**config.mk**
```make
export PLATFORM = asap7
export DESIGN_NAME = dmem_arbiter
export DESIGN_NICKNAME = d
export VERILOG_FILES = /design/src/rtl/dmem_arb_pkg.sv /design/src/rtl/rr_arb2.sv /design/src/rtl/dmem_arbiter.sv
export SDC_FILE = /design/constraint.sdc
export NUM_CORES = 1
export LEC_CHECK = 0
export ABC_AREA = 0
export ABC_CLOCK_PERIOD_IN_PS = 179
export BUFFER_PORTS_ARGS = -buffer_cell BUFx2_ASAP7_75t_R
export CORE_ASPECT_RATIO = 1.2
export CORE_MARGIN = 2
export CORE_UTILIZATION = 44
export CORNER = BC
export DETAILED_ROUTE_END_ITERATION = 6
export PLACE_DENSITY = 0.79
export SLEW_MARGIN = 5
export SYNTH_ARGS = -nofsm -noshare
export SYNTH_HDL_FRONTEND = slang
export SYNTH_HIERARCHICAL = 1
export SYNTH_MINIMUM_KEEP_SIZE = 0
export SYNTH_SLANG_ARGS = --single-unit
```
**constraint.sdc**
```tcl
# times in ps, capacitances in fF
create_clock -name clk -period 179 [get_ports clk]
set_clock_uncertainty 5 [all_clocks]
set_input_delay 8.95 -clock clk [delete_from_list [all_inputs] [get_ports clk]]
set_output_delay 8.95 -clock clk [all_outputs]
set_load 1 [all_outputs]
```
**src/rtl/dmem_arb_pkg.sv**
```systemverilog
// Shared types and constants for the two-port data-memory arbiter.
package dmem_arb_pkg;

    typedef enum logic [1:0] {
        IDLE   = 2'd0,
        ACCESS = 2'd1,
        RESP   = 2'd2
    } state_t;

    typedef enum logic {
        PORT0 = 1'b0,
        PORT1 = 1'b1
    } port_t;

    localparam int unsigned BYTES_PER_WORD = 4;
    localparam logic [1:0]  ALIGN_MASK     = 2'b11;

    function automatic logic is_aligned(input logic [1:0] addr_lsb);
        return (addr_lsb & ALIGN_MASK) == 2'b00;
    endfunction

endpackage

```
**src/rtl/rr_arb2.sv**
```systemverilog
// Two-way round-robin selector; the priority pointer names the port that wins a tie.
module rr_arb2
    import dmem_arb_pkg::*;
(
    input  logic       clk,
    input  logic       reset_n,
    input  logic [1:0] req,
    input  logic       advance,
    output logic [1:0] grant
);

    port_t prio_q;

    always_ff @(posedge clk) begin
        if (!reset_n) begin
            prio_q <= PORT0;
        end else if (advance && (grant != 2'b00)) begin
            // The port just served yields the next tie.
            prio_q <= grant[0] ? PORT1 : PORT0;
        end
    end

    always_comb begin
        grant = '0;
        if (req == 2'b11) begin
            grant = (prio_q == PORT0) ? 2'b01 : 2'b10;
        end else begin
            grant = req;
        end
    end

endmodule

```
**src/rtl/dmem_arbiter.sv**
```systemverilog
// Arbitrates a core port and a DMA port onto one single-cycle data memory
// with a fixed accept / strobe / response latency.
module dmem_arbiter
    import dmem_arb_pkg::*;
#(
    parameter int ADDR_W    = 32,
    parameter int DATA_W    = 32,
    parameter int MEM_WORDS = 256
) (
    input  logic              clk,
    input  logic              reset_n,
    input  logic              p0_req_valid,
    output logic              p0_req_ready,
    input  logic              p0_req_we,
    input  logic [ADDR_W-1:0] p0_req_addr,
    input  logic [DATA_W-1:0] p0_req_wdata,
    output logic              p0_rsp_valid,
    output logic [DATA_W-1:0] p0_rsp_rdata,
    output logic              p0_rsp_err,
    input  logic              p1_req_valid,
    output logic              p1_req_ready,
    input  logic              p1_req_we,
    input  logic [ADDR_W-1:0] p1_req_addr,
    input  logic [DATA_W-1:0] p1_req_wdata,
    output logic              p1_rsp_valid,
    output logic [DATA_W-1:0] p1_rsp_rdata,
    output logic              p1_rsp_err,
    output logic              mem_read,
    output logic              mem_write,
    output logic [ADDR_W-1:0] mem_address,
    output logic [DATA_W-1:0] mem_write_data,
    input  logic [DATA_W-1:0] mem_read_data,
    output logic              busy
);

    localparam logic [ADDR_W:0] ADDR_LIMIT = (ADDR_W+1)'(BYTES_PER_WORD * MEM_WORDS);

    state_t            state_q;
    state_t            state_d;
    logic [1:0]        grant;
    logic              accept;
    port_t             port_q;
    logic              we_q;
    logic [ADDR_W-1:0] addr_q;
    logic [DATA_W-1:0] wdata_q;
    logic [DATA_W-1:0] rsp_rdata_q;
    logic              rsp_err_q;
    logic              addr_err;

    rr_arb2 u_rr (
        .clk     (clk),
        .reset_n (reset_n),
        .req     ({p1_req_valid, p0_req_valid}),
        .advance (accept),
        .grant   (grant)
    );

    assign accept   = p0_req_ready | p1_req_ready;
    assign addr_err = !is_aligned(addr_q[1:0]) || ({1'b0, addr_q} >= ADDR_LIMIT);

    always_ff @(posedge clk) begin
        if (!reset_n) begin
            state_q <= IDLE;
        end else begin
            state_q <= state_d;
        end
    end

    always_comb begin
        state_d = state_q;
        case (state_q)
            IDLE:    if (grant != 2'b00) state_d = ACCESS;
            ACCESS:  state_d = RESP;
            RESP:    state_d = IDLE;
            default: state_d = IDLE;
        endcase
    end

    always_ff @(posedge clk) begin
        if (!reset_n) begin
            port_q      <= PORT0;
            we_q        <= 1'b0;
            addr_q      <= '0;
            wdata_q     <= '0;
            rsp_rdata_q <= '0;
            rsp_err_q   <= 1'b0;
        end else begin
            if (accept) begin
                port_q  <= grant[1] ? PORT1 : PORT0;
                we_q    <= grant[1] ? p1_req_we    : p0_req_we;
                addr_q  <= grant[1] ? p1_req_addr  : p0_req_addr;
                wdata_q <= grant[1] ? p1_req_wdata : p0_req_wdata;
            end
            if (state_q == ACCESS) begin
                rsp_err_q   <= addr_err;
                rsp_rdata_q <= (!we_q && !addr_err) ? mem_read_data : '0;
            end
        end
    end

    // Every output is forced low while reset is held, even mid-transaction.
    always_comb begin
        p0_req_ready   = 1'b0;
        p1_req_ready   = 1'b0;
        p0_rsp_valid   = 1'b0;
        p0_rsp_rdata   = '0;
        p0_rsp_err     = 1'b0;
        p1_rsp_valid   = 1'b0;
        p1_rsp_rdata   = '0;
        p1_rsp_err     = 1'b0;
        mem_read       = 1'b0;
        mem_write      = 1'b0;
        mem_address    = '0;
        mem_write_data = '0;
        busy           = 1'b0;
        if (reset_n) begin
            case (state_q)
                IDLE: begin
                    p0_req_ready = grant[0];
                    p1_req_ready = grant[1];
                end
                ACCESS: begin
                    busy           = 1'b1;
                    mem_address    = addr_q;
                    mem_write_data = wdata_q;
                    mem_read       = !we_q && !addr_err;
                    mem_write      = we_q && !addr_err;
                end
                RESP: begin
                    busy = 1'b1;
                    if (port_q == PORT0) begin
                        p0_rsp_valid = 1'b1;
                        p0_rsp_rdata = rsp_rdata_q;
                        p0_rsp_err   = rsp_err_q;
                    end else begin
                        p1_rsp_valid = 1'b1;
                        p1_rsp_rdata = rsp_rdata_q;
                        p1_rsp_err   = rsp_err_q;
                    end
                end
                default: ;
            endcase
        end
    end

endmodule

```
==> results.json, run 1 <==
{
  "status": "finished with violations",
  "failed_checks": "hold timing, setup timing",
  "drt_pass1_iterations": 4,
  "ir_drop_mv": 7.47,
  "synth.distinct_cells": 23,
  "clockRootBuffer": "BUFx4",
  "startpoint_type": "register",
  "die_h_um": 18.8,
  "die_area_sq_um": 306,
  "netlist_area_sq_um": 80.1,
  "start_util_pct": 44.8,
  "ios": 303,
  "synth-main-ff-cell": "DFFHQNx1",
  "coreArea_sq_um": 179,
  "place_hpwl_mm": 1.93,
  "path_clk_slew_ps": 22,
  "final_common_cell": "BUFx2",
  "drtIter0Drc": 280,
  "yosys.area_share.simple_pct": 31.7,
  "place.gp.congestion": 0.585,
  "crit_type": "reg2out",
  "viasPerCell": 6.78,
  "rows": 54,
  "grt_util_all_layers_pct": 12.7,
  "overflow": 0,
  "clock.fmax_mhz": 4110,
  "worst-path-max-fanout": 4,
  "worstMarginPinSlew_ps": 75.2,
  "syn-instance-count": 659,
  "finish.utilization_pct": 86.4,
  "drive_gt1_share_pct": 80.7,
  "via_count": 9833,
  "yosysSeqAreaShare_pct": 37.1,
  "route.detailed.wl_per_inst_um": 2.71,
  "synth_fa_ha_area_share_pct": 0,
  "die_x_um": 16.3,
  "cts_buffer_depth": 2,
  "clk_latency_ps": 50,
  "crit_arrival_ps": 229,
  "diodes": 0,
  "reg2reg_slack_ps": -37,
  "synthArstFlopShare_pct": 0,
  "synth_nets": 825,
  "port-buffer-count": 302,
  "clock-sinks": 102,
  "synth_xor_area_share_pct": 0,
  "grt_max_degree": 47,
  "setup_ws_ps": -64.4,
  "cts_tree": "built",
  "ys_ff_latch": 102,
  "cts_max_level": 3,
  "synth-compound-area-share_pct": 22.6,
  "fin_crit_ps": 243,
  "pre_cts_slack_ps": -15.1,
  "finalWirelength_mm": 3.94,
  "maxSlewViolCount": 0,
  "cts-buffers-inserted": 9,
  "critPathRequiredTime_ps": 165,
  "period_share_pct": 136,
  "hold_viol_final": 1,
  "leakagePower_nw": 112,
  "hold_class": "in2reg",
  "slew_headroom_pct": 76.5,
  "final_cells": 1451,
  "r2r_start": "addr_q[24]",
  "yosys_warnings": 33,
  "setup_viol": 236,
  "grt_pass1_vias": 8915,
  "syn_area_per_cell_sq_um": 0.122,
  "rsz0062_at_grt": "true",
  "fin_nets": 1504,
  "dp_cells": 1081,
  "synth_comb_area_leader": "simple AND/OR/NAND/NOR gates",
  "total_power_mw": 2.56,
  "most-common-layout-cells": "BUFx2, BUFx3, NOR2x2",
  "worst_hold_slack_ps": -0.479,
  "crit_path_end_kind": "output pin",
  "maxCapViolations": 0,
  "pwr_density_cell_nw_per_um2": 16600,
  "ant_nets": 0,
  "route.detailed.drc": 0,
  "crit_start": "addr_q[24]",
  "area_delta_synth_final_pct": 92.9,
  "min-delay-start": "p1_req_wdata[18]",
  "grt_pass1_wl_mm": 4.89
}
critical path: stages (launching register included):
cell	delay, ps
DFFHQNx1	43
AND4x1	23
AND5x1	28
AND5x2	34
BUFx6f	15
AND3x2	21
BUFx3	14
sequential cells by signal (all words and copies together) (netlist names):
register and count:
addr_q 32, rsp_rdata_q 32, wdata_q 32, state_q 2, port_q 1, rsp_err_q 1, u_rr/prio_q 1, we_q 1
synth_stat cells, types with 4 or more instances:
| library cell | number | share of area, % |
|---|---|---|
| NOR2x1 | 134 | 15 |
| DFFHQNx1 | 102 | 37 |
| AND2x2 | 68 | 7.4 |
| AO21x1 | 66 | 7.2 |
| NAND2x1 | 66 | 7.2 |
| OA211x2 | 64 | 9.3 |
| BUFx2 | 53 | 4.8 |
| INVx1 | 44 | 2.4 |
| AO32x2 | 27 | 4.4 |
| BUFx6f | 6 | 1.1 |
| AND4x1 | 5 | 0.64 |
| AO32x1 | 5 | 0.73 |
| OA21x2 | 4 | 0.51 |
stage by stage:
step                hold slack [ps]  TNS, ps  instance area, sq um
floorplan                      4.18    -1083                  80.5
global placement               20.9     -737                   108
detailed placement             21.1     -977                   108
CTS                           -5.98    -7541                   142
global route                 -0.531   -11187                   154
finish                       -0.479    -9656                   154
layout make-up:
type | count | area [sq um]
Timing Repair Buffer | 729 | 64.5
Multi-Input combinational cell | 452 | 53.2
Sequential cell | 102 | 29.7
Fill cell | 546 | 24.3
Tap cell | 108 | 3.15
Inverter | 44 | 2.00
Clock buffer | 13 | 1.57
Clock inverter | 3 | 0.292
layer usage:
metal | vias up | share of wire [%] | track usage, % | routed length, um
M2 | 5131 | 29 | 22.6 | 1150
M6 | 0 | 0 | 0 | 0
M4 | 235 | 14 | 6.85 | 540
M5 | 0 | 8.3 | 5.37 | 327
M7 | - | 0 | 0 | 0
M3 | 911 | 49 | 27.1 | 1920
M1 | 3556 | - | - | -
worst paths after layout:
kind / cells past startpoint / endpoint
max: 6 / mem_write
min: 4 / wdata_q[18]
max reg2reg: 8 / rsp_rdata_q[14]
min reg2reg: 2 / port_q
logic make-up (layout without fill, tap and decap cells):
logic type,Yosys count,after routing
and+or+nand+nor,283,283
AOI/OAI and AO/OA,169,169
buffers and inverters,105,789
DFF,102,102
report_power, final:
group,internal [mW],total (mW),switching (mW)
Clock,0.230,0.537,0.307
Sequential,0.957,1.04,0.0808
Combinational,0.580,0.988,0.408
repair_timing:
item	CTS	global route
hold buffers	229	66
resized for setup	325	132
setup buffers	15	24
hold endpoints to repair	100	66
pin swaps	67	30
setup endpoints to repair	227	236
gates cloned	29	2
(Power assumes the default switching activity.)
==> run 2: changes to the inputs <==
Settings changed: CORE_ASPECT_RATIO 1.2 to unset, SKIP_CTS_REPAIR_TIMING set to 1.
==> results.json, run 2 (same netlist as run 1, synthesis figures left out) <==
{
  "status": "finished with violations",
  "failed_checks": "hold timing, setup timing",
  "wl_m2_mm": 1.04,
  "min_to": "wdata_q[3]",
  "clockRootBuffer": "BUFx4",
  "highest_layer": "M5",
  "crit_start": "addr_q[24]",
  "start_util_pct": 45.2,
  "drt_pass1_iterations": 4,
  "ir_drop_mv": 6.29,
  "grt_pass1_wl_mm": 3.45,
  "clock-sinks": 102,
  "period_share_pct": 130,
  "pwr_density_cell_nw_per_um2": 18100,
  "crit_type": "reg2out",
  "dp_cells": 1059,
  "reg2reg_slack_ps": -25,
  "p_seq_share_pct": 38.6,
  "route.detailed.wl_per_inst_um": 2.49,
  "overflow": 0,
  "viasPerCell": 6.60,
  "crit_path_end_kind": "output pin",
  "worst_hold_slack_ps": -5.42,
  "path_clk_slew_ps": 24,
  "grt_max_degree": 38,
  "p_switching_mw": 0.773,
  "finalWirelength_mm": 3.43,
  "final_cells": 1374,
  "fin_nets": 1438,
  "r2r_start": "addr_q[24]",
  "most-common-layout-cells": "BUFx2, BUFx3, NOR2x2, DFFHQNx1",
  "fin_crit_ps": 232,
  "clock.fmax_mhz": 4300,
  "combPwrFrac_pct": 35.2,
  "pre_cts_slack_ps": -16.1,
  "rr_worst_depth": 7,
  "worstMarginPinSlew_ps": 85.9,
  "maxSlewViolCount": 0,
  "regToRegEndpoint": "rsp_rdata_q[20]",
  "die_x_um": 17.5,
  "cts_buffer_depth": 2,
  "reg_top3": "addr_q x32, rsp_rdata_q x32, wdata_q x32",
  "wl_m3_mm": 1.69,
  "area_delta_synth_final_pct": 86.0,
  "leakagePower_nw": 109,
  "min-delay-start": "p1_req_wdata[3]",
  "sw_frac_of_total_pct": 28.7,
  "grt_util_all_layers_pct": 8.82,
  "route.detailed.drc": 0,
  "hold_class": "in2reg",
  "critPathRequiredTime_ps": 165,
  "slew_headroom_pct": 73.1,
  "hold_viol_final": 60,
  "coreArea_sq_um": 177,
  "cts-buffers-inserted": 9,
  "diodes": 0,
  "cts_max_level": 3,
  "final_common_cell": "BUFx2",
  "clk_latency_ps": 51,
  "port-buffer-count": 302,
  "drtIter0Drc": 218,
  "cts_tree": "built",
  "crit_arrival_ps": 218,
  "rows": 49,
  "maxCapViolations": 0,
  "p_int_mw": 1.92,
  "place.gp.congestion": 0.556,
  "die_area_sq_um": 306,
  "rsz0062_at_grt": "true",
  "startpoint_type": "register",
  "setup-tns-final_ps": -6869,
  "min_path_cells": 4,
  "grt_pass1_vias": 6496,
  "setup_viol": 234,
  "via_count": 9068,
  "worst-path-max-fanout": 6,
  "ant_nets": 0,
  "ios": 303,
  "place_hpwl_mm": 1.91,
  "m4WireLength_um": 484,
  "clkPwrFrac_pct": 26.2,
  "drive_gt1_share_pct": 78.3,
  "setup_ws_ps": -53.3,
  "die_h_um": 17.5
}
run 2: cell types whose count changed in the layout (fill, tap and decap cells not counted), sizes merged:
cell and change:
INV -2, BUF -65
run 2: worst max path at each step:
stage	to	slack, ps
floorplan	addr_q[14]	-17
global placement	addr_q[16]	-13
detailed placement	addr_q[16]	-16
CTS	mem_read	-64
global route	mem_read	-60
finish	mem_read	-53
run 2: layout make-up:
cell class / instances / area [sq um]
clock buffer: 14 / 2.58
clock inverter: 1 / 0.102
fill: 637 / 28.2
inverter: 44 / 2.00
multi-input combinational: 452 / 52.2
sequential: 102 / 29.7
tap: 98 / 2.86
timing repair buffer: 663 / 59.4
run 2: worst max-delay path, stage by stage (launching register included):
cell and delay (ps):
DFFHQNx1 42, AND4x1 23, AND5x1 28, AND5x2 32, BUFx6f 16, AND2x4 14, BUFx6f 11
run 2: power groups by stage:
stage	logic, mW	clock network [mW]	registers (mW)
2_1_floorplan	0.392	0	1.05
3_3_place_gp	0.563	0	1.04
3_5_place_dp	0.568	0	1.04
4_1_cts	0.570	0.702	1.01
5_1_grt	0.976	0.730	1.04
6_report	0.947	0.706	1.04
run 2: metal layers:
layer / global-route usage (%) / up-vias
M2: 17.7 / 4703
M4: 7.01 / 187
M5: 4.06 / 0
M1: - / 3423
M3: 15.1 / 755
M6: 0 / 0
M7: 0 / -
run 2: metrics by stage:
stage | util (%) | instance area (sq um) | total power, mW
after floorplan | - | 80.5 | 1.44
after global placement | 60.0 | 106 | 1.61
after detailed placement | 60.0 | 106 | 1.61
after CTS | 61.5 | 109 | 2.28
after global routing | 84.1 | 149 | 2.75
final | 84.1 | 149 | 2.69
